The PDK used here is ASAP7 with modified .lib files: the timing, capacitance and power values were changed, while the .lef, .gds and wire RC files are unchanged. All results below are for the modified .lib, and differ from what the original PDK gives.

<file path="src/rtl/fixed_point_multiplier.sv">
// Sequential unsigned Q(W-F).F multiplier: one shift-add step per clock over W cycles,
// truncating the fraction and saturating to all ones when the integer part overflows.
module fixed_point_multiplier #(
    parameter int unsigned W = 10,
    parameter int unsigned F = 5
) (
    input  logic         clk,
    input  logic         rst_n,
    input  logic         sclr,
    input  logic [W-1:0] ain,
    input  logic [W-1:0] bin,
    input  logic         start,
    output logic [W-1:0] qout,
    output logic         ovf,
    output logic         busy,
    output logic         valid
);

    localparam int unsigned PW = 2 * W;
    localparam int unsigned CW = $clog2(W + 1);

    typedef enum logic [1:0] {
        IDLE = 2'd0,
        RUN  = 2'd1,
        DONE = 2'd2
    } state_t;

    state_t        state;
    logic [PW-1:0] mcand;
    logic [W-1:0]  mplier;
    logic [PW-1:0] acc;
    logic [CW-1:0] cnt;

    logic [PW-1:0] acc_next_c;
    logic [PW-1:0] hi_bits_c;
    logic [W-1:0]  res_c;
    logic          ovf_c;

    // Accumulator after this cycle's step; on the last step it is the full product.
    always_comb begin
        acc_next_c = acc;
        if (mplier[0]) begin
            acc_next_c = acc + mcand;
        end
        hi_bits_c = acc_next_c >> (W + F);
        res_c     = W'(acc_next_c >> F);
        ovf_c     = |hi_bits_c;
    end

    always_ff @(posedge clk or negedge rst_n) begin
        if (!rst_n) begin
            state  <= IDLE;
            mcand  <= '0;
            mplier <= '0;
            acc    <= '0;
            cnt    <= '0;
            qout   <= '0;
            ovf    <= 1'b0;
            busy   <= 1'b0;
            valid  <= 1'b0;
        end else if (sclr) begin
            state  <= IDLE;
            mcand  <= '0;
            mplier <= '0;
            acc    <= '0;
            cnt    <= '0;
            qout   <= '0;
            ovf    <= 1'b0;
            busy   <= 1'b0;
            valid  <= 1'b0;
        end else begin
            case (state)
                IDLE, DONE: begin
                    if (start) begin
                        mcand  <= PW'(ain);
                        mplier <= bin;
                        acc    <= '0;
                        cnt    <= '0;
                        busy   <= 1'b1;
                        valid  <= 1'b0;
                        state  <= RUN;
                    end
                end
                RUN: begin
                    // start is deliberately ignored here
                    acc    <= acc_next_c;
                    mcand  <= mcand << 1;
                    mplier <= mplier >> 1;
                    cnt    <= cnt + CW'(1);
                    if (cnt == CW'(W - 1)) begin
                        qout  <= ovf_c ? '1 : res_c;
                        ovf   <= ovf_c;
                        busy  <= 1'b0;
                        valid <= 1'b1;
                        state <= DONE;
                    end
                end
                default: begin
                    state <= IDLE;
                end
            endcase
        end
    end

endmodule
</file>
<file path="config.mk">
export PLATFORM = asap7
export DESIGN_NAME = fixed_point_multiplier
export DESIGN_NICKNAME = d
export VERILOG_FILES = /design/src/rtl/fixed_point_multiplier.sv
export SDC_FILE = /design/constraint.sdc
export NUM_CORES = 1
export LEC_CHECK = 0
export BC_NLDM_LIB_FILES = /design/modified/asap7sc7p5t_AO_RVT_FF_nldm_211120.lib /design/modified/asap7sc7p5t_INVBUF_RVT_FF_nldm_220122.lib /design/modified/asap7sc7p5t_OA_RVT_FF_nldm_211120.lib /design/modified/asap7sc7p5t_SIMPLE_RVT_FF_nldm_211120.lib /design/modified/asap7sc7p5t_SEQ_RVT_FF_nldm_220123.lib
export BUFFER_PORTS_ARGS = -buffer_cell BUFx2_ASAP7_75t_R
export CAP_MARGIN = 20
export CORE_MARGIN = 1
export CORE_UTILIZATION = 45
export CORNER = BC
export CTS_CLUSTER_DIAMETER = 10
export DETAILED_ROUTE_END_ITERATION = 6
export HOLD_SLACK_MARGIN = 15.0
export PLACE_DENSITY_LB_ADDON = 0.12
export SLEW_MARGIN = 20
export SYNTH_ARGS = -nofsm -noshare
export SYNTH_HDL_FRONTEND = slang
export SYNTH_SLANG_ARGS = --single-unit
</file>
<file path="constraint.sdc">
# times in ps, capacitances in fF
create_clock -name clk -period 400 [get_ports clk]
set_clock_uncertainty 15 [all_clocks]
set_input_delay 0 -clock clk [delete_from_list [all_inputs] [get_ports clk]]
set_output_delay 0 -clock clk [all_outputs]
set_load 1 [all_outputs]
</file>
<file path="asap7_excerpts/config.mk">
# Excerpt of asap7/config.mk
# The design's config.mk overrides what is set with ?=.
export DONT_USE_CELLS          = *x1p*_ASAP7* *xp*_ASAP7*
export DONT_USE_CELLS          += SDF* ICG*
export MIN_ROUTING_LAYER       ?= M2
export MIN_CLK_ROUTING_LAYER   ?= M4
export MAX_ROUTING_LAYER       ?= M7
</file>
<file path="asap7_excerpts/tech.lef">
# Excerpt of asap7/lef/asap7_tech_1x_201209.lef
LAYER M2
  TYPE ROUTING ;
  DIRECTION HORIZONTAL ;
  WIDTH 0.018 ;
  PITCH 0.045 0.036 ;
END M2
LAYER M3
  TYPE ROUTING ;
  DIRECTION VERTICAL ;
  PITCH 0.036 ;
  WIDTH 0.018 ;
END M3
LAYER M4
  TYPE ROUTING ;
  DIRECTION HORIZONTAL ;
  PITCH 0.048 ;
  WIDTH 0.024 ;
END M4
LAYER M5
  TYPE ROUTING ;
  DIRECTION VERTICAL ;
  PITCH 0.048 ;
  WIDTH 0.024 ;
END M5
LAYER M6
  TYPE ROUTING ;
  DIRECTION HORIZONTAL ;
  PITCH 0.064 ;
  WIDTH 0.032 ;
END M6
LAYER M7
  TYPE ROUTING ;
  DIRECTION VERTICAL ;
  PITCH 0.064 ;
  WIDTH 0.032 ;
  TYPE ROUTING ;
  DIRECTION VERTICAL ;
END M7
# Excerpt of asap7/lef/asap7sc7p5t_28_R_1x_220121a.lef
SITE asap7sc7p5t
  CLASS CORE ;
  SIZE 0.054 BY 0.270 ;
END asap7sc7p5t
</file>
<file path="asap7_excerpts/setRC.tcl">
# Excerpt of asap7/setRC.tcl
# Resistance in kohm and capacitance in fF, per um of wire. Final timing uses extracted values instead.
set_layer_rc -layer M2 -resistance 4.62311E-02 -capacitance 1.84542E-01
set_layer_rc -layer M3 -resistance 3.63251E-02 -capacitance 1.53955E-01
set_layer_rc -layer M4 -resistance 2.03083E-02 -capacitance 1.89434E-01
set_layer_rc -layer M5 -resistance 1.93005E-02 -capacitance 1.71593E-01
set_layer_rc -layer M6 -resistance 1.18619E-02 -capacitance 1.76146E-01
set_layer_rc -layer M7 -resistance 1.25311E-02 -capacitance 1.47030E-01
set_wire_rc -signal -resistance 3.23151E-02 -capacitance 1.73323E-01
set_wire_rc -clock -resistance 5.13971E-02 -capacitance 1.44549E-01
</file>
<file path="asap7_excerpts/modified/cells.lib">
/* modified .lib: these are not the original PDK's values */
/* Excerpt of the modified library that the flow read. Cells: for some kinds of gate, the type with
   the most total area after synthesis of run 1. It also covers part of the worst setup path after
   layout of run 1. Some of that path's arcs have their delay table, with only the index points near
   the path's slews and loads. Where several tables fit an arc's edges, the slowest sets its delay;
   tables that set no delay on this path are left out. The other tables are samples, cut to their
   first index points. Units and nominal conditions, the same in each file, are given once.
   Everything else is left out. */
/* /design/modified/asap7sc7p5t_AO_RVT_FF_nldm_211120.lib (modified) */
library (asap7sc7p5t_AO_RVT_FF_nldm_211120) {
  delay_model : table_lookup;
  capacitive_load_unit (1,ff);
  leakage_power_unit : "1pW";
  time_unit : "1ps";
  voltage_unit : "1V";
  nom_voltage : 0.77;
  lu_table_template (delay_template_7x7_x1) {
    variable_1 : input_net_transition;
    variable_2 : total_output_net_capacitance;
  }
  power_lut_template (power_template_7x7_x1) {
    variable_1 : input_transition_time;
    variable_2 : total_output_net_capacitance;
  }
  cell (AO222x2_ASAP7_75t_R) {
    area : 0.17496;
    leakage_power () {
      value : 101.064;
    }
    pin (Y) {
      direction : output;
      function : "(A1 * A2) + (B1 * B2) + (C1 * C2)";
      internal_power () {
        related_pin : "C2";
        when : "(!A1 * !A2 * !B1 * !B2 * C1)";
        rise_power (power_template_7x7_x1) {
          index_1 ("5, 10, 20");
          index_2 ("1.44, 2.88");
          values ( \
            "0.301803, 0.31293", \
            "0.295433, 0.306362", \
            "0.289112, 0.295022" \
          );
        }
      }
    }
    pin (A1) {
      direction : input;
      capacitance : 0.495727;
      rise_capacitance : 0.489453;
      fall_capacitance : 0.495727;
    }
    pin (A2) {
      direction : input;
      capacitance : 0.468079;
      rise_capacitance : 0.468079;
      fall_capacitance : 0.467962;
    }
    pin (B1) {
      direction : input;
      capacitance : 0.49262;
      rise_capacitance : 0.486886;
      fall_capacitance : 0.49262;
    }
    pin (B2) {
      direction : input;
      capacitance : 0.455026;
      rise_capacitance : 0.455026;
      fall_capacitance : 0.454305;
    }
    pin (C1) {
      direction : input;
      capacitance : 0.528414;
      rise_capacitance : 0.528414;
      fall_capacitance : 0.52833;
    }
    pin (C2) {
      direction : input;
      capacitance : 0.493576;
      rise_capacitance : 0.493576;
      fall_capacitance : 0.487765;
    }
  }
  cell (AO32x1_ASAP7_75t_R) {
    area : 0.11664;
    pin (Y) {
      direction : output;
      function : "(A1 * A2 * A3) + (B1 * B2)";
      timing () {
        related_pin : "A2";
        timing_sense : positive_unate;
        timing_type : combinational;
        when : "(A1 * A3 * B1 * !B2)";
        cell_fall (delay_template_7x7_x1) {
          index_1 ("5, 10, 20");
          index_2 ("0.72, 1.44");
          values ( \
            "31.1733, 34.9295", \
            "32.9509, 36.7121", \
            "36.4878, 40.238" \
          );
        }
      }
    }
    pin (A1) {
      direction : input;
      capacitance : 0.450306;
      rise_capacitance : 0.446337;
      fall_capacitance : 0.450306;
    }
    pin (A2) {
      direction : input;
      capacitance : 0.380487;
      rise_capacitance : 0.380487;
      fall_capacitance : 0.377774;
    }
    pin (A3) {
      direction : input;
      capacitance : 0.419133;
      rise_capacitance : 0.419133;
      fall_capacitance : 0.416204;
    }
    pin (B1) {
      direction : input;
      capacitance : 0.393586;
      rise_capacitance : 0.392979;
      fall_capacitance : 0.393586;
    }
    pin (B2) {
      direction : input;
      capacitance : 0.358902;
      rise_capacitance : 0.358902;
      fall_capacitance : 0.354744;
    }
  }
}
/* /design/modified/asap7sc7p5t_INVBUF_RVT_FF_nldm_220122.lib (modified) */
library (asap7sc7p5t_INVBUF_RVT_FF_nldm_211120) {
  lu_table_template (delay_template_7x7_x1) {
    variable_1 : input_net_transition;
    variable_2 : total_output_net_capacitance;
  }
  power_lut_template (power_template_7x7_x1) {
    variable_1 : input_transition_time;
    variable_2 : total_output_net_capacitance;
  }
  cell (BUFx2_ASAP7_75t_R) {
    area : 0.0729;
    leakage_power () {
      value : 46.9684;
    }
    pin (Y) {
      direction : output;
      function : "A";
      internal_power () {
        related_pin : "A";
        rise_power (power_template_7x7_x1) {
          index_1 ("5, 10");
          index_2 ("1.44, 2.88");
          values ( \
            "0.234319, 0.245013", \
            "0.227306, 0.236617" \
          );
        }
      }
    }
    pin (A) {
      direction : input;
      capacitance : 0.41547;
      rise_capacitance : 0.41547;
      fall_capacitance : 0.415228;
    }
  }
  cell (BUFx3_ASAP7_75t_R) {
    area : 0.08748;
    pin (Y) {
      direction : output;
      function : "A";
      timing () {
        related_pin : "A";
        timing_sense : positive_unate;
        timing_type : combinational;
        cell_fall (delay_template_7x7_x1) {
          index_1 ("10, 20, 40");
          index_2 ("1.44, 2.88");
          values ( \
            "20.5459, 22.9472", \
            "25.1415, 27.5371", \
            "31.9708, 34.5583" \
          );
        }
      }
    }
    pin (A) {
      direction : input;
      capacitance : 0.499329;
      rise_capacitance : 0.499224;
      fall_capacitance : 0.499329;
    }
  }
  cell (INVx1_ASAP7_75t_R) {
    area : 0.04374;
    leakage_power () {
      value : 13.3726;
    }
    pin (Y) {
      direction : output;
      function : "!A";
      timing () {
        related_pin : "A";
        timing_sense : negative_unate;
        timing_type : combinational;
        cell_rise (delay_template_7x7_x1) {
          index_1 ("5, 10, 20");
          index_2 ("0.72, 1.44, 2.88");
          values ( \
            "9.26651, 12.79, 19.6895", \
            "11.9035, 15.7903, 22.6588", \
            "15.6354, 20.7983, 28.9337" \
          );
        }
      }
    }
    pin (A) {
      direction : input;
      capacitance : 0.519624;
      rise_capacitance : 0.519595;
      fall_capacitance : 0.519624;
    }
  }
}
/* /design/modified/asap7sc7p5t_OA_RVT_FF_nldm_211120.lib (modified) */
library (asap7sc7p5t_OA_RVT_FF_nldm_211120) {
  lu_table_template (delay_template_7x7_x1) {
    variable_1 : input_net_transition;
    variable_2 : total_output_net_capacitance;
  }
  cell (OA211x2_ASAP7_75t_R) {
    area : 0.11664;
    pin (Y) {
      direction : output;
      function : "(A1 * B * C) + (A2 * B * C)";
      timing () {
        related_pin : "A1";
        timing_sense : positive_unate;
        timing_type : combinational;
        cell_fall (delay_template_7x7_x1) {
          index_1 ("10, 20, 40");
          index_2 ("1.44, 2.88, 5.76");
          values ( \
            "39.9832, 44.7673, 52.5338", \
            "43.6688, 48.424, 56.1694", \
            "50.6683, 55.5155, 63.3251" \
          );
        }
      }
    }
    pin (A1) {
      direction : input;
      capacitance : 0.427521;
      rise_capacitance : 0.423945;
      fall_capacitance : 0.427521;
    }
    pin (A2) {
      direction : input;
      capacitance : 0.450631;
      rise_capacitance : 0.450353;
      fall_capacitance : 0.450631;
    }
    pin (B) {
      direction : input;
      capacitance : 0.345243;
      rise_capacitance : 0.345243;
      fall_capacitance : 0.33993;
    }
    pin (C) {
      direction : input;
      capacitance : 0.353336;
      rise_capacitance : 0.353336;
      fall_capacitance : 0.346922;
    }
  }
  cell (OAI22x1_ASAP7_75t_R) {
    area : 0.1458;
    leakage_power () {
      value : 51.6335;
    }
    pin (Y) {
      direction : output;
      function : "(!A1 * !A2) + (!B1 * !B2)";
    }
    pin (A1) {
      direction : input;
      capacitance : 0.946136;
      rise_capacitance : 0.933219;
      fall_capacitance : 0.946136;
    }
    pin (A2) {
      direction : input;
      capacitance : 1.0548;
      rise_capacitance : 1.0548;
      fall_capacitance : 1.05404;
    }
    pin (B1) {
      direction : input;
      capacitance : 0.872468;
      rise_capacitance : 0.871378;
      fall_capacitance : 0.872468;
    }
    pin (B2) {
      direction : input;
      capacitance : 0.986915;
      rise_capacitance : 0.986915;
      fall_capacitance : 0.97392;
    }
  }
}
/* /design/modified/asap7sc7p5t_SIMPLE_RVT_FF_nldm_211120.lib (modified) */
library (asap7sc7p5t_SIMPLE_RVT_FF_nldm_250407) {
  lu_table_template (delay_template_7x7) {
    variable_1 : input_net_transition;
    variable_2 : total_output_net_capacitance;
  }
  cell (AND3x1_ASAP7_75t_R) {
    area : 0.08748;
    cell_leakage_power : 32.2411;
    leakage_power () {
      value : 32.2411;
    }
    pin (Y) {
      direction : output;
      function : "(A * B * C)";
      timing () {
        related_pin : "B";
        timing_sense : positive_unate;
        timing_type : combinational;
        cell_fall (delay_template_7x7) {
          index_1 ("10, 20, 40");
          index_2 ("0.72, 1.44");
          values ( \
            "17.7425, 20.4799", \
            "21.533, 24.3387", \
            "26.7319, 29.6409" \
          );
        }
      }
    }
    pin (A) {
      direction : input;
      capacitance : 0.503058;
      rise_capacitance : 0.502365;
      fall_capacitance : 0.503058;
    }
    pin (B) {
      direction : input;
      capacitance : 0.471584;
      rise_capacitance : 0.471584;
      fall_capacitance : 0.462983;
    }
    pin (C) {
      direction : input;
      capacitance : 0.496971;
      rise_capacitance : 0.496971;
      fall_capacitance : 0.487778;
    }
  }
  cell (FAx1_ASAP7_75t_R) {
    area : 0.20412;
    pin (CON) {
      direction : output;
      function : "(!A * !B) + (!A * !CI) + (!B * !CI)";
      timing () {
        related_pin : "CI";
        timing_sense : negative_unate;
        timing_type : combinational;
        when : "(!A * B)";
        cell_rise (delay_template_7x7) {
          index_1 ("10, 20, 40");
          index_2 ("1.44, 2.88");
          values ( \
            "18.4314, 25.9044", \
            "21.4343, 28.9151", \
            "27.2122, 35.138" \
          );
        }
      }
    }
    pin (SN) {
      direction : output;
      function : "(A * B * !CI) + (A * !B * CI) + (!A * B * CI) + (!A * !B * !CI)";
    }
    pin (A) {
      direction : input;
      capacitance : 2.06371;
      rise_capacitance : 2.06371;
      fall_capacitance : 2.06181;
    }
    pin (B) {
      direction : input;
      capacitance : 2.2644;
      rise_capacitance : 2.2611;
      fall_capacitance : 2.2644;
    }
    pin (CI) {
      direction : input;
      capacitance : 1.6678;
      rise_capacitance : 1.66553;
      fall_capacitance : 1.6678;
    }
  }
  cell (MAJx2_ASAP7_75t_R) {
    area : 0.13122;
    cell_leakage_power : 60.8962;
    leakage_power () {
      value : 60.8962;
    }
    pin (Y) {
      direction : output;
      function : "(A * B) + (A * C) + (B * C)";
    }
    pin (A) {
      direction : input;
      capacitance : 0.66669;
      rise_capacitance : 0.66669;
      fall_capacitance : 0.666381;
    }
    pin (B) {
      direction : input;
      capacitance : 1.26321;
      rise_capacitance : 1.25205;
      fall_capacitance : 1.26321;
    }
    pin (C) {
      direction : input;
      capacitance : 1.08783;
      rise_capacitance : 1.08526;
      fall_capacitance : 1.08783;
    }
  }
  cell (NAND2x1_ASAP7_75t_R) {
    area : 0.08748;
    cell_leakage_power : 38.7021;
    leakage_power () {
      value : 38.7021;
    }
    pin (Y) {
      direction : output;
      function : "(!A) + (!B)";
      timing () {
        related_pin : "A";
        timing_sense : negative_unate;
        timing_type : combinational;
        cell_rise (delay_template_7x7) {
          index_1 ("5, 10");
          index_2 ("0.72, 1.44");
          values ( \
            "11.3222, 14.2455", \
            "13.7152, 16.656" \
          );
        }
      }
    }
    pin (A) {
      direction : input;
      capacitance : 1.01424;
      rise_capacitance : 1.01424;
      fall_capacitance : 0.982591;
    }
    pin (B) {
      direction : input;
      capacitance : 1.01572;
      rise_capacitance : 1.0142;
      fall_capacitance : 1.01572;
    }
  }
  cell (NOR2x1_ASAP7_75t_R) {
    area : 0.08748;
    cell_leakage_power : 27.5237;
    leakage_power () {
      value : 27.5237;
    }
    pin (Y) {
      direction : output;
      function : "(!A * !B)";
    }
    pin (A) {
      direction : input;
      capacitance : 0.740819;
      rise_capacitance : 0.71587;
      fall_capacitance : 0.740819;
    }
    pin (B) {
      direction : input;
      capacitance : 0.750849;
      rise_capacitance : 0.750849;
      fall_capacitance : 0.749516;
    }
  }
  cell (NOR2x2_ASAP7_75t_R) {
    area : 0.1458;
    pin (Y) {
      direction : output;
      function : "(!A * !B)";
      timing () {
        related_pin : "A";
        timing_sense : negative_unate;
        timing_type : combinational;
        cell_fall (delay_template_7x7) {
          index_1 ("10, 20, 40");
          index_2 ("1.44, 2.88");
          values ( \
            "12.9234, 15.7047", \
            "16.3949, 19.9206", \
            "21.0796, 25.717" \
          );
        }
      }
    }
    pin (A) {
      direction : input;
      capacitance : 1.43365;
      rise_capacitance : 1.38637;
      fall_capacitance : 1.43365;
    }
    pin (B) {
      direction : input;
      capacitance : 1.51407;
      rise_capacitance : 1.51407;
      fall_capacitance : 1.5112;
    }
  }
  cell (OR2x2_ASAP7_75t_R) {
    area : 0.08748;
    cell_leakage_power : 77.9633;
    leakage_power () {
      value : 77.9633;
    }
    pin (Y) {
      direction : output;
      function : "(A) + (B)";
    }
    pin (A) {
      direction : input;
      capacitance : 0.556895;
      rise_capacitance : 0.544666;
      fall_capacitance : 0.556895;
    }
    pin (B) {
      direction : input;
      capacitance : 0.554881;
      rise_capacitance : 0.554881;
      fall_capacitance : 0.554327;
    }
  }
  cell (OR4x1_ASAP7_75t_R) {
    area : 0.10206;
    pin (Y) {
      direction : output;
      function : "(A) + (B) + (C) + (D)";
      timing () {
        related_pin : "A";
        timing_sense : positive_unate;
        timing_type : combinational;
        cell_fall (delay_template_7x7) {
          index_1 ("5, 10");
          index_2 ("0.72, 1.44, 2.88");
          values ( \
            "27.3417, 30.9641, 36.8978", \
            "28.6639, 32.2912, 38.2115" \
          );
        }
      }
    }
    pin (A) {
      direction : input;
      capacitance : 0.637222;
      rise_capacitance : 0.637222;
      fall_capacitance : 0.635719;
    }
    pin (B) {
      direction : input;
      capacitance : 0.595236;
      rise_capacitance : 0.58408;
      fall_capacitance : 0.595236;
    }
    pin (C) {
      direction : input;
      capacitance : 0.593964;
      rise_capacitance : 0.581676;
      fall_capacitance : 0.593964;
    }
    pin (D) {
      direction : input;
      capacitance : 0.61153;
      rise_capacitance : 0.59817;
      fall_capacitance : 0.61153;
    }
  }
  cell (TIEHIx1_ASAP7_75t_R) {
    area : 0.04374;
    cell_leakage_power : 0.752416;
    leakage_power () {
      value : 0.752416;
    }
    pin (H) {
      direction : output;
      function : "1";
    }
  }
  cell (XNOR2x2_ASAP7_75t_R) {
    area : 0.16038;
    cell_leakage_power : 106.512;
    leakage_power () {
      value : 106.512;
    }
    pin (Y) {
      direction : output;
      function : "(A * B) + (!A * !B)";
    }
    pin (A) {
      direction : input;
      capacitance : 0.919904;
      rise_capacitance : 0.914455;
      fall_capacitance : 0.919904;
    }
    pin (B) {
      direction : input;
      capacitance : 0.862189;
      rise_capacitance : 0.862189;
      fall_capacitance : 0.780484;
    }
  }
  cell (XOR2x2_ASAP7_75t_R) {
    area : 0.16038;
    pin (Y) {
      direction : output;
      function : "(A * !B) + (!A * B)";
      timing () {
        related_pin : "B";
        timing_sense : positive_unate;
        timing_type : combinational;
        when : "!A";
        cell_fall (delay_template_7x7) {
          index_1 ("10, 20, 40");
          index_2 ("1.44, 2.88, 5.76");
          values ( \
            "35.7352, 40.3455, 47.9305", \
            "39.9045, 44.511, 52.0962", \
            "46.9248, 51.6356, 59.3444" \
          );
        }
      }
    }
    pin (A) {
      direction : input;
      capacitance : 0.846452;
      rise_capacitance : 0.780911;
      fall_capacitance : 0.846452;
    }
    pin (B) {
      direction : input;
      capacitance : 0.919479;
      rise_capacitance : 0.919479;
      fall_capacitance : 0.91392;
    }
  }
}
/* /design/modified/asap7sc7p5t_SEQ_RVT_FF_nldm_220123.lib (modified) */
library (asap7sc7p5t_SEQ_RVT_FF_nldm_220123) {
  lu_table_template (delay_template_7x7) {
    variable_1 : input_net_transition;
    variable_2 : total_output_net_capacitance;
  }
  power_lut_template (passive_power_template_7x1) {
    variable_1 : input_transition_time;
  }
  cell (DFFASRHQNx1_ASAP7_75t_R) {
    area : 0.37908;
    leakage_power () {
      value : 101.056;
    }
    pin (QN) {
      direction : output;
      function : "IQN";
      timing () {
        related_pin : "CLK";
        timing_sense : non_unate;
        timing_type : rising_edge;
        cell_rise (delay_template_7x7) {
          index_1 ("20, 40");
          index_2 ("1.44, 2.88");
          values ( \
            "46.9447, 53.0682", \
            "51.0677, 57.1929" \
          );
        }
      }
    }
    pin (CLK) {
      direction : input;
      capacitance : 0.457868;
      rise_capacitance : 0.457868;
      fall_capacitance : 0.457692;
      internal_power () {
        when : "(!D * !RESETN * !SETN * !QN)";
        rise_power (passive_power_template_7x1) {
          index_1 ("5, 10");
          values ( \
            "0.424815, 0.418668" \
          );
        }
      }
    }
    pin (D) {
      direction : input;
      capacitance : 0.56732;
      rise_capacitance : 0.56732;
      fall_capacitance : 0.564665;
    }
    pin (RESETN) {
      direction : input;
      capacitance : 0.730647;
      rise_capacitance : 0.730647;
      fall_capacitance : 0.728276;
    }
    pin (SETN) {
      direction : input;
      capacitance : 1.05966;
      rise_capacitance : 1.05752;
      fall_capacitance : 1.05966;
    }
    ff (IQN,IQNN) {
      clear : "!SETN";
      clocked_on : "CLK";
      next_state : "!D";
      preset : "!RESETN";
    }
  }
}
</file>
(results with the modified .lib)
Yosys cells after proc, flatten, opt, wreduce, memory -nomap -nowiden --
Cells that the tools add are included.
Storage, ports and cells: register bits after elaboration 69, bits of input ports 24, output and inout bits 13, logic and storage cells 61
Operators by class: add/subtract/negate cells 2, equality and inequality tests 6, muxes and demuxes 32, reduce and logical (&&, ||, !) cells 11
Operators by type and width (number):
- 20-bit two-way mux | 5
- 20-bit one-hot mux with 2 select lines | 2
- 10-bit two-way mux | 6
- 20-bit adder | 1
- 10-bit one-hot mux with 2 select lines | 1
- 1-bit two-way mux | 9
- 3-bit != test (second input constant) | 3
- 4-bit two-way mux | 2
- 4-bit one-hot mux with 2 select lines | 1
- 2-bit two-way mux | 3
- 2-bit AND reduction | 3
- 3-bit AND reduction | 2
- 5-bit OR reduction | 1
- 4-bit by 1-bit adder with 4-bit output (second input constant) | 1
- 4-bit == test (second input constant) | 1
- 1-bit one-hot mux with 2 select lines | 2
- 2-bit one-hot mux with 2 select lines | 1
- 2-bit nonzero test | 2
- 3-bit nonzero test | 1
- 2-bit by 1-bit == test with 1-bit output (second input constant) | 1
- 2-bit == test (second input constant) | 1
- 2-bit logical NOT | 1
- 2-bit OR reduction | 1

Longest topological paths before layout --
Gate-level depths: netlist of run 1.
depth in word-level cells 7, mapped depth 12, mapped depth without buffers 11

Least setup slack after synthesis of run 1 --
Ideal clock, no wire load.
path type reg-to-reg, from reg acc[1], to reg qout[1], library setup time 5.6 ps, arrival 417.3 ps, data required time 379.4 ps, slack -37.9 ps, stages on the path, launching flop included 13, path buffers 1, period minus slack after synthesis 437.9 ps, path through DFFASRHQNx1 INVx1 FAx1 OAI21x1 AO221x1 AND3x1 OA211x2 OR3x1 AO21x1 XOR2x2 OR5x1 AO32x1 BUFx3
Between the ends: longest elaborated chain between the ends 7
Ends and longest elaborated chain:
- from (decl) | RTL line 31 | logic [PW-1:0] acc;
- from (signal assigned) | RTL line 86 | acc <= acc_next_c;
- 20-bit adder (*) | RTL line 43 | acc_next_c = acc + mcand;
- 20-bit two-way mux (*) | RTL line 42 | if (mplier[0]) begin
- 5-bit OR reduction | RTL line 47 | ovf_c = |hi_bits_c;
- 10-bit two-way mux (*) | RTL line 91 | qout <= ovf_c ? '1 : res_c;
- 10-bit two-way mux (*) | RTL line 90 | if (cnt == CW'(W - 1)) begin
- 10-bit two-way mux (*) | RTL line 72 | case (state)
- 10-bit two-way mux (*) | RTL line 61 | end else if (sclr) begin
- to (signal assigned) | RTL line 91
- to (decl) | RTL line 13 | output logic [W-1:0] qout,
Every way passes the cells marked *; elsewhere a longest branch is shown, timed or not. The select of a mux whose other input is x is not followed. A chain may end at the register's enable or synchronous reset.

Worst setup path after layout of run 1 --
from reg mcand[0], to reg ovf
Between the ends: longest elaborated chain between the ends 6
Ends and longest elaborated chain:
- from (decl) | RTL line 29 | logic [PW-1:0] mcand;
- from (signal assigned) | RTL line 75 | mcand <= PW'(ain);
- from (signal assigned) | RTL line 87 | mcand <= mcand << 1;
- 20-bit adder | RTL line 43
- 20-bit two-way mux | RTL line 42
- 5-bit OR reduction | RTL line 47
- 1-bit two-way mux | RTL line 90
- 1-bit two-way mux | RTL line 72
- 1-bit two-way mux | RTL line 61
- to (signal assigned) | RTL line 92 | ovf <= ovf_c;
- to (decl) | RTL line 14 | output logic ovf,
Every way passes these cells. The select of a mux whose other input is x is not followed.

Cells and area after synthesis of run 1, for the excerpt's cell types --
Instances and area:
- DFFASRHQNx1 | number 69, total area 26.157 um^2
- AO222x2 | number 18, total area 3.149 um^2
- BUFx2 | number 43, total area 3.135 um^2
- XNOR2x2 | number 19, total area 3.047 um^2
- INVx1 | number 69, total area 3.018 um^2
- OAI22x1 | number 16, total area 2.333 um^2
- AO32x1 | number 19, total area 2.216 um^2
- NAND2x1 | number 25, total area 2.187 um^2
- XOR2x2 | number 13, total area 2.085 um^2
- AND3x1 | number 22, total area 1.925 um^2
- NOR2x1 | number 19, total area 1.662 um^2
- MAJx2 | number 12, total area 1.575 um^2
- OR2x2 | number 12, total area 1.050 um^2
- OR4x1 | number 9, total area 0.919 um^2
- OA211x2 | number 7, total area 0.816 um^2
- BUFx3 | number 6, total area 0.525 um^2
- FAx1 | number 1, total area 0.204 um^2
- TIEHIx1 | number 1, total area 0.044 um^2
- other types (31) | number 157, total area 19.275 um^2
- all cells | number 537, total area 75.320 um^2

Cell delays on the worst setup path of the routed design of run 1 --
Loads are pin plus wire capacitance. Wire resistance can move a delay away from a plain table lookup.
Start of the path: path type reg-to-reg, launch clock arrival 71.5 ps
Arc by arc:
- DFFASRHQNx1 | arc CLK->QN, edge in and out rise->rise, input wire delay 0.0 ps, slew at the input 28.0 ps, load 2.31 fF, arc delay 52.2 ps, output arrival 123.6 ps
- NOR2x2 | arc A->Y, edge in and out rise->fall, input wire delay 0.4 ps, slew at the input 25.5 ps, load 2.03 fF, arc delay 19.2 ps, output arrival 143.2 ps
- FAx1 | arc CI->CON, edge in and out fall->rise, input wire delay 0.2 ps, slew at the input 20.4 ps, load 1.96 fF, arc delay 24.2 ps, output arrival 167.6 ps
- OAI21x1 | arc B->Y, edge in and out rise->fall, input wire delay 0.2 ps, slew at the input 37.4 ps, load 1.90 fF, arc delay 27.0 ps, output arrival 194.8 ps
- AO221x1 | arc B1->Y, edge in and out fall->fall, input wire delay 0.1 ps, slew at the input 32.9 ps, load 1.24 fF, arc delay 42.7 ps, output arrival 237.6 ps
- AND3x1 | arc B->Y, edge in and out fall->fall, input wire delay 0.1 ps, slew at the input 18.2 ps, load 1.21 fF, arc delay 22.7 ps, output arrival 260.4 ps
- OA211x2 | arc A1->Y, edge in and out fall->fall, input wire delay 0.1 ps, slew at the input 12.2 ps, load 1.61 fF, arc delay 41.4 ps, output arrival 301.8 ps
- OR3x1 | arc C->Y, edge in and out fall->fall, input wire delay 0.1 ps, slew at the input 19.7 ps, load 0.57 fF, arc delay 27.4 ps, output arrival 329.3 ps
- AO21x1 | arc A2->Y, edge in and out fall->fall, input wire delay 0.0 ps, slew at the input 9.9 ps, load 1.68 fF, arc delay 27.1 ps, output arrival 356.5 ps
- XOR2x2 | arc B->Y, edge in and out fall->fall, input wire delay 0.1 ps, slew at the input 19.5 ps, load 2.76 fF, arc delay 43.9 ps, output arrival 400.5 ps
- BUFx3 | arc A->Y, edge in and out fall->fall, input wire delay 0.1 ps, slew at the input 22.6 ps, load 0.67 fF, arc delay 24.7 ps, output arrival 425.4 ps
- OR4x1 | arc A->Y, edge in and out fall->fall, input wire delay 0.0 ps, slew at the input 7.7 ps, load 1.41 fF, arc delay 31.4 ps, output arrival 456.8 ps
- AO32x1 | arc A2->Y, edge in and out fall->fall, input wire delay 0.3 ps, slew at the input 17.8 ps, load 0.64 fF, arc delay 35.3 ps, output arrival 492.4 ps
At the end point: arrival 492.5 ps, data required time 451.1 ps, slack -41.4 ps

(results with the modified .lib)
==> run metrics, run 1 <==
Synth top cells by count=69 x DFFASRHQNx1, 69 x INVx1, 43 x BUFx2; Slew HR=0.369; vias per inst=6.91; initial drt markers=161; failing checks=negative setup slack; Critical Path AT=492 ps; period utilisation layout=1.10; Clock Path Buffers=2; row cnt=47; Reg clk slew, reported paths=28 ps; pwr dens=5800 nW/um^2; clock insertion delay at the later pin of the skew report=72 ps; final setup vio count=18; pin slew with the least headroom to its limit=202 ps; Yosys warning total=1; fin worst setup slack=-41.4 ps; Synth top area share=0.347; FF+latch count, synth=69; IO buf count=36; outcome=finished, violations left; CP Capture Type=register; first-pass GRT wire length=2910 um; drt pass-1 iters=4; GPL Wtd Cong=0.550; maximum vdd drop=0.00252 V; final hold vios=0; wire length on M3=1020 um; Top FF cell, synth=DFFASRHQNx1; CP required=451 ps; FFs w/ async S/R, synth=1.00; WL per Instance=2.06 um; startpoint types=register; Area Overhead vs Synth=30.0%; critical path peak fanout=4; ANT cells=0; Initial Util=0.460; vias in the first global route=5,802; core area=164 um^2; CTS tree=done; post-synthesis instance total=537; Leak=34.4 nW; critical path class=reg2reg; Boundary Pins=37; DR WL M4=131 um; max frequency=2270 MHz; HP Class=in2reg; die area=223 um^2; GRT overflow=0; Clock Tree Root=BUFx4; final hold slack=19.7 ps; Fillers=858; Clock Sinks=69; final net count=823; Yosys top cell by area=DFFASRHQNx1; Die Ht=14.9 um; largest net degree at the start of global routing=45; Yosys cell types=49; TritonCTS Buffers=9; via count=6,199; DRC Markers=0; layout cell share with drive strength beyond 1=0.487; wire length on M2=660 um; Antenna Nets Post-Route=0; overall power=568 uW; Synth area leaders=DFFASRHQNx1 35%, AO222x2 4.2%, BUFx2 4.2%, XNOR2x2 4.0%, INVx1 4.0%; DIE WIDTH=14.9 um; max_cap viols=0; Synth Area per Inst=0.140 um^2; GRT Overall Usage=0.102; Final Max Slew Viols=0; hpwl dp=1250 um; RSZ-0062 raised after global routing=true; post-route minimum period=441 ps; post-synthesis cell area=75.3 um^2; Detailed Route WL=1850 um; register area share after synthesis=0.347; H-tree depth=3
[area by class of cell]
type	count	area, um^2	area share
Sequential cell	69	26.2	0.267
Tie cell	69	3.02	0.0308
Timing Repair Buffer	242	19.3	0.197
Clock inverter	5	0.729	0.00744
Tap cell	94	2.74	0.0280
Clock buffer	11	1.56	0.0159
Multi-Input combinational cell	338	41.4	0.423
Inverter	69	3.05	0.0311
[placed cells by master, fill, tap and decap left out, types with 18 or more instances in the layout]
| cell | synthesis | layout |
|---|---|---|
| INVx1 | 69 | 67 |
| BUFx2 | 43 | 145 |
| AO222x2 | 18 | 18 |
| TIEHIx1 | 1 | 69 |
| XNOR2x2 | 19 | 19 |
| AO21x1 | 34 | 33 |
| DFFASRHQNx1 | 69 | 69 |
| NAND2x1 | 25 | 25 |
| AO32x1 | 19 | 19 |
| AND3x1 | 22 | 21 |
| BUFx3 | 6 | 93 |
[through the flow]
| step | area (um^2) | cells | setup TNS, ps | utilization | setup WS [ps] |
|---|---|---|---|---|---|
| CTS | 97.6 | 895 | -452 | 0.596 | -36.2 |
| global placement | 86.5 | 766 | -389 | 0.528 | -36.3 |
| floorplan | 78.4 | 605 | -291 | - | -30.1 |
| finish | 97.9 | 897 | -519 | 0.598 | -41.4 |
| detailed placement | 86.5 | 766 | -458 | 0.528 | -40.9 |
| global route | 97.9 | 897 | -802 | 0.598 | -55.9 |
[cell families (layout without fill, tap and decap cells)]
kind of cell | count (synthesis) | in the layout | share of synthesized area
other cells | 1 | 69 | 0.000581
compound gates | 147 | 147 | 0.253
fa+ha+maj | 13 | 13 | 0.0236
xor+xnor | 37 | 37 | 0.0798
buf+inv | 130 | 327 | 0.113
flops | 69 | 69 | 0.347
simple gates | 140 | 141 | 0.183
[sequential cells by signal (all words and copies together) (netlist names)]
| name | count |
|---|---|
| acc | 20 |
| busy | 1 |
| cnt | 4 |
| mcand | 20 |
| ovf | 1 |
| mplier | 10 |
| valid | 1 |
| qout | 10 |
| state | 2 |
[repair_timing]
item | 4_1_cts | 5_1_grt
endpoints found under the hold margin | 106 | 1
endpoints found under the setup margin | 19 | 21
setup buffers | 4 | 1
gates resized for setup | 4 | 3
pin swaps | 14 | 14
hold buffers | 108 | 1
gates cloned | 1 | 0
[per-layer routing]
| metal | up-vias | global-route usage | share of wire |
|---|---|---|---|
| M1 | 2341 | - | - |
| M2 | 3502 | 0.212 | 0.36 |
| M3 | 324 | 0.233 | 0.55 |
| M4 | 32 | 0.0225 | 0.071 |
| M5 | 0 | 0.0226 | 0.019 |
| M6 | 0 | 0 | 0 |
| M7 | - | 0 | 0 |
[path summary, 6_finish.rpt]
check                      cells past startpoint        to     start  slack, ps
max in group asynchronous                      6  state[0]     rst_n        284
hold / removal                                 6  mcand[8]    ain[8]         20
setup / recovery                              12       ovf  mcand[0]        -41
min in group asynchronous                      7   qout[9]     rst_n         25
hold reg to reg                                1   qout[0]   qout[0]         31
setup reg to reg                              12       ovf  mcand[0]        -41
[critical path, stage by stage, from the launching register on]
cell and delay (ps):
DFFASRHQNx1 52, NOR2x2 19, FAx1 24, OAI21x1 27, AO221x1 43, AND3x1 23
OA211x2 41, OR3x1 27, AO21x1 27, XOR2x2 44, BUFx3 25, OR4x1 31
AO32x1 35
[power breakdown]
part	internal, mW	switching [mW]
Combinational	0.0733	0.0629
Sequential	0.209	0.00888
Clock	0.111	0.103
Total	0.394	0.174
No activity file was read; power rests on OpenSTA's default activity.
==> inputs of run 2 (changes only) <==
- CTS_BUF_LIST: not set -> BUFx16f_ASAP7_75t_R
- RECOVER_POWER: not set -> 25
- clock period: 400 -> 383 ps (I/O delays scaled with it)
(results with the modified .lib)
==> run metrics, run 2 (same netlist as run 1, synthesis figures left out) <==
CP Capture Type=register; GRT Overall Usage=0.0974; GPL Wtd Cong=0.575; layout cell share with drive strength beyond 1=0.459; Die Ht=14.9 um; reg2reg end=qout[4]; HP Class=in2reg; Final Max Slew Viols=0; fin worst setup slack=-60.6 ps; largest net degree at the start of global routing=41; failing checks=negative setup slack; max frequency=2250 MHz; period utilisation layout=1.16; TritonCTS Buffers=9; Reg clk slew, reported paths=13 ps; worst r2r src=acc[0]; H-tree depth=3; hpwl dp=1250 um; max layer used=M5; worst path cell trace=NOR2x2 -> FAx1 -> OAI21x1 -> AO221x1 -> AND3x1 -> OA211x2 -> OR3x1 -> AO21x1 -> XOR2x2 -> OR4x2 -> OA22x2; DIE WIDTH=14.9 um; drt pass-1 iters=4; Clock Path Buffers=2; GRT overflow=0; most frequent cells in the layout=108 x BUFx2, 88 x BUFx3, 69 x DFFASRHQNx1, 69 x TIEHIx1, 68 x INVx1; vias per inst=6.99; Boundary Pins=37; Antenna Nets Post-Route=0; Fillers=853; Worst path slowest cell=OR4x2; wire length on M3=939 um; startpoint types=register; Final TNS setup=-839 ps; final core occ=0.591; ANT cells=0; Slew HR=0.421; clock insertion delay at the later pin of the skew report=53 ps; final setup vio count=21; die area=223 um^2; R2R setup slack=-61 ps; row cnt=47; vias in the first global route=5,686; DR WL M4=113 um; Critical Path AT=475 ps; pin slew with the least headroom to its limit=185 ps; critical path class=reg2reg; commonest non-fill, non-tap cell in the layout=BUFx2; final net count=785; footprint of the multi-input gates=41.2 um^2; Largest regs=acc (20), mcand (20); R2R cell count=11; CP required=415 ps; Critical path origin=acc[0]; Storage cell area=26.2 um^2; Area Overhead vs Synth=28.6%; WL per Instance=2.03 um; Clock Tree Root=BUFx16f; initial drt markers=100; critical path peak fanout=6; Leak=34.7 nW; CTS tree=done; core area=164 um^2; final hold vios=0; RSZ-0062 raised after global routing=true; DRC Markers=0; CP Capture Point=qout[4]; post-route minimum period=444 ps; Detailed Route WL=1750 um; maximum vdd drop=0.00265 V; wire length on M2=647 um; IO buf count=36; pwr dens=7530 nW/um^2; first-pass GRT wire length=2780 um; delay of the slowest cell on the worst path=50 ps; via count=6,002; max_cap viols=0; Initial Util=0.460; Clock Sinks=69; overall power=729 uW; outcome=finished, violations left
## run 2: per-layer routing
metal	vias to the layer above	track usage
M1	2264	-
M2	3409	0.208
M3	294	0.212
M4	35	0.0200
M5	0	0.0314
M6	0	0
M7	-	0
## run 2: layout make-up
cell class / count / share of cell area
clock buffer: 10 / 0.0331
timing repair buffer: 204 / 0.173
clock inverter: 6 / 0.00723
tie: 69 / 0.0312
sequential: 69 / 0.270
inverter: 69 / 0.0315
multi-input combinational: 338 / 0.426
tap: 94 / 0.0283
## run 2: how the worst min path moves through the flow
stage,from,cells past startpoint,endpoint,slack (ps)
finish,bin[4],5,mplier[4],18
global route,bin[4],5,mplier[4],17
CTS,bin[7],5,mplier[7],15
detailed placement,bin[9],2,mplier[9],12
global placement,bin[9],2,mplier[9],12
floorplan,rst_n,0,acc[0],-33
## run 2: where the power goes
part,leakage (nW),internal (mW),switching [mW]
clock,1.91,0.252,0.118
combinational,29.1,0.0671,0.0618
sequential,3.72,0.221,0.00945
total,34.7,0.540,0.190
## run 2: timing repair
item,CTS,global route
endpoints found under the hold margin,69,0
endpoints found under the setup margin,21,22
setup buffers,2,3
hold buffers,71,0
pin swaps,18,18
resized for setup,5,1
cloned,1,0
## run 2: stage by stage
step / setup slack (ps) / hold WS (ps) / instance area [um^2] / instances
after floorplan: -47.1 / -32.7 / 78.4 / 605
after global placement: -57.4 / 11.6 / 86.8 / 767
after detailed placement: -64.4 / 11.7 / 86.8 / 767
after CTS: -58.2 / 15.3 / 96.7 / 857
after global routing: -72.2 / 16.9 / 96.9 / 859
final: -60.6 / 18.2 / 96.9 / 859
## run 2: worst max-delay path: cells and delay by family, from the launching register on
| kind | cells | cell delay, ps |
|---|---|---|
| xor+xnor | 1 | 47 |
| flops | 1 | 47 |
| simple gates | 4 | 119 |
| compound gates | 5 | 182 |
| fa+ha+maj | 1 | 24 |
==> inputs of run 3 (changes only) <==
- SETUP_SLACK_MARGIN: not set -> 5.0
(results with the modified .lib)
==> run metrics, run 3 (same netlist as run 1, synthesis figures left out) <==
outcome=finished, violations left; failing checks=negative setup slack; Post-DP Area=86.3 um^2; max_cap viols=0; Leak=35.2 nW; Net Switching=189 uW; critical path peak fanout=6; CTS tree=done; Clock Sinks=69; ANT cells=0; most frequent cells in the layout=108 x BUFx2, 89 x BUFx3, 69 x DFFASRHQNx1, 69 x TIEHIx1, 68 x INVx1; core area=164 um^2; pwr dens=7930 nW/um^2; max frequency=2280 MHz; drt pass-1 iters=4; WHS Endpoint=mplier[5]; final net count=786; Detailed Route WL=1760 um; pin slew with the least headroom to its limit=193 ps; period utilisation layout=1.14; final core occ=0.597; vias in the first global route=5,667; TritonCTS Buffers=9; initial drt markers=175; wire length on M2=671 um; DR WL M4=115 um; WL per Instance=2.05 um; die area=223 um^2; Worst Hold Depth=5; H-tree depth=3; Final Non-Filler Cells=860; GRT overflow=0; R2R setup slack=-55 ps; fin area=97.7 um^2; Slew HR=0.397; Hold Startpoint=bin[5]; hpwl dp=1260 um; layout cell share with drive strength beyond 1=0.463; worst r2r src=mcand[0]; critical path class=reg2reg; Final TNS setup=-803 ps; via count=5,983; internal power=586 uW; final hold vios=0; R2R cell count=11; reg2reg end=qout[4]; startpoint types=register; Boundary Pins=37; commonest non-fill, non-tap cell in the layout=BUFx2; Clock Path Buffers=2; clock share of power=0.536; post-route minimum period=438 ps; Area Overhead vs Synth=29.8%; Critical Path AT=469 ps; IO buf count=36; Logic pwr share=0.167; vias per inst=6.96; GPL Wtd Cong=0.589; first-pass GRT wire length=2790 um; Antenna Nets Post-Route=0; Seq pwr share=0.297; clock insertion delay at the later pin of the skew report=53 ps; maximum vdd drop=0.00314 V; RSZ-0062 raised after global routing=true; Largest regs=acc (20), mcand (20); wire length on M3=945 um; row cnt=47; final setup vio count=21; fin worst setup slack=-55.0 ps; DIE WIDTH=14.9 um; Post-Place Cells=761; Die Ht=14.9 um; switching portion of total power=0.244; largest net degree at the start of global routing=44; Final Max Slew Viols=0; overall power=775 uW; DRC Markers=0; Clock Tree Root=BUFx16f; Initial Util=0.460; CP Capture Type=register; Reg clk slew, reported paths=13 ps; CP required=414 ps; HP Class=in2reg; GRT Overall Usage=0.0975
-- run 3: power by group through the flow --
stage	logic [mW]	registers, mW	clock network, mW
final	0.130	0.230	0.415
after global routing	0.136	0.231	0.428
after CTS	0.129	0.230	0.418
after detailed placement	0.107	0.235	0
after global placement	0.107	0.235	0
after floorplan	0.0900	0.230	0
-- run 3: stage by stage --
step	hold slack [ps]	setup WS, ps
2_1_floorplan	-32.7	-47.1
3_5_place_dp	11.6	-61.2
5_1_grt	17.1	-67.3
6_report	18.2	-55.0
4_1_cts	15.6	-56.1
3_3_place_gp	11.5	-57.7
-- run 3: worst max-delay path by stage --
| stage | startpoint | end | slack, ps | cells past startpoint |
|---|---|---|---|---|
| 2_1_floorplan | mcand[0] | qout[1] | -47 | 12 |
| 3_3_place_gp | mcand[0] | qout[4] | -58 | 11 |
| 3_5_place_dp | mcand[0] | qout[4] | -61 | 11 |
| 4_1_cts | mcand[0] | qout[4] | -56 | 11 |
| 5_1_grt | mcand[1] | qout[4] | -67 | 11 |
| 6_report | mcand[0] | qout[4] | -55 | 11 |
-- run 3: layer usage --
layer	GRT usage	vias to the layer above	part of all wire
M1	-	2265	-
M2	0.211	3414	0.38
M3	0.217	274	0.54
M4	0.0177	30	0.065
M5	0.0237	0	0.018
M6	0	0	0
M7	0	-	0
-- run 3: critical path: stages (launching register included) --
cell         delay [ps]
DFFASRHQNx1          47
NOR2x2               18
FAx1                 23
OAI21x1              28
AO221x1              43
AND3x1               22
OA211x2              42
OR3x1                27
AO21x1               27
XOR2x2               44
OR4x2                51
OA22x2               40
-- run 3: area by class of cell --
| type | instances | area, um^2 |
|---|---|---|
| Clock buffer | 12 | 3.85 |
| Clock inverter | 4 | 0.525 |
| Fill cell | 863 | 66.0 |
| Inverter | 69 | 3.05 |
| Multi-Input combinational cell | 338 | 41.6 |
| Sequential cell | 69 | 26.2 |
| Tap cell | 94 | 2.74 |
| Tie cell | 69 | 3.02 |
| Timing Repair Buffer | 205 | 16.8 |
-- run 3: repair_timing --
item,in CTS,in global routing
hold endpoints to repair,72,0
setup endpoints to repair,22,24
setup buffers,5,6
cloned,1,0
gates resized for setup,8,1
pin swaps,29,17
hold buffers,71,0
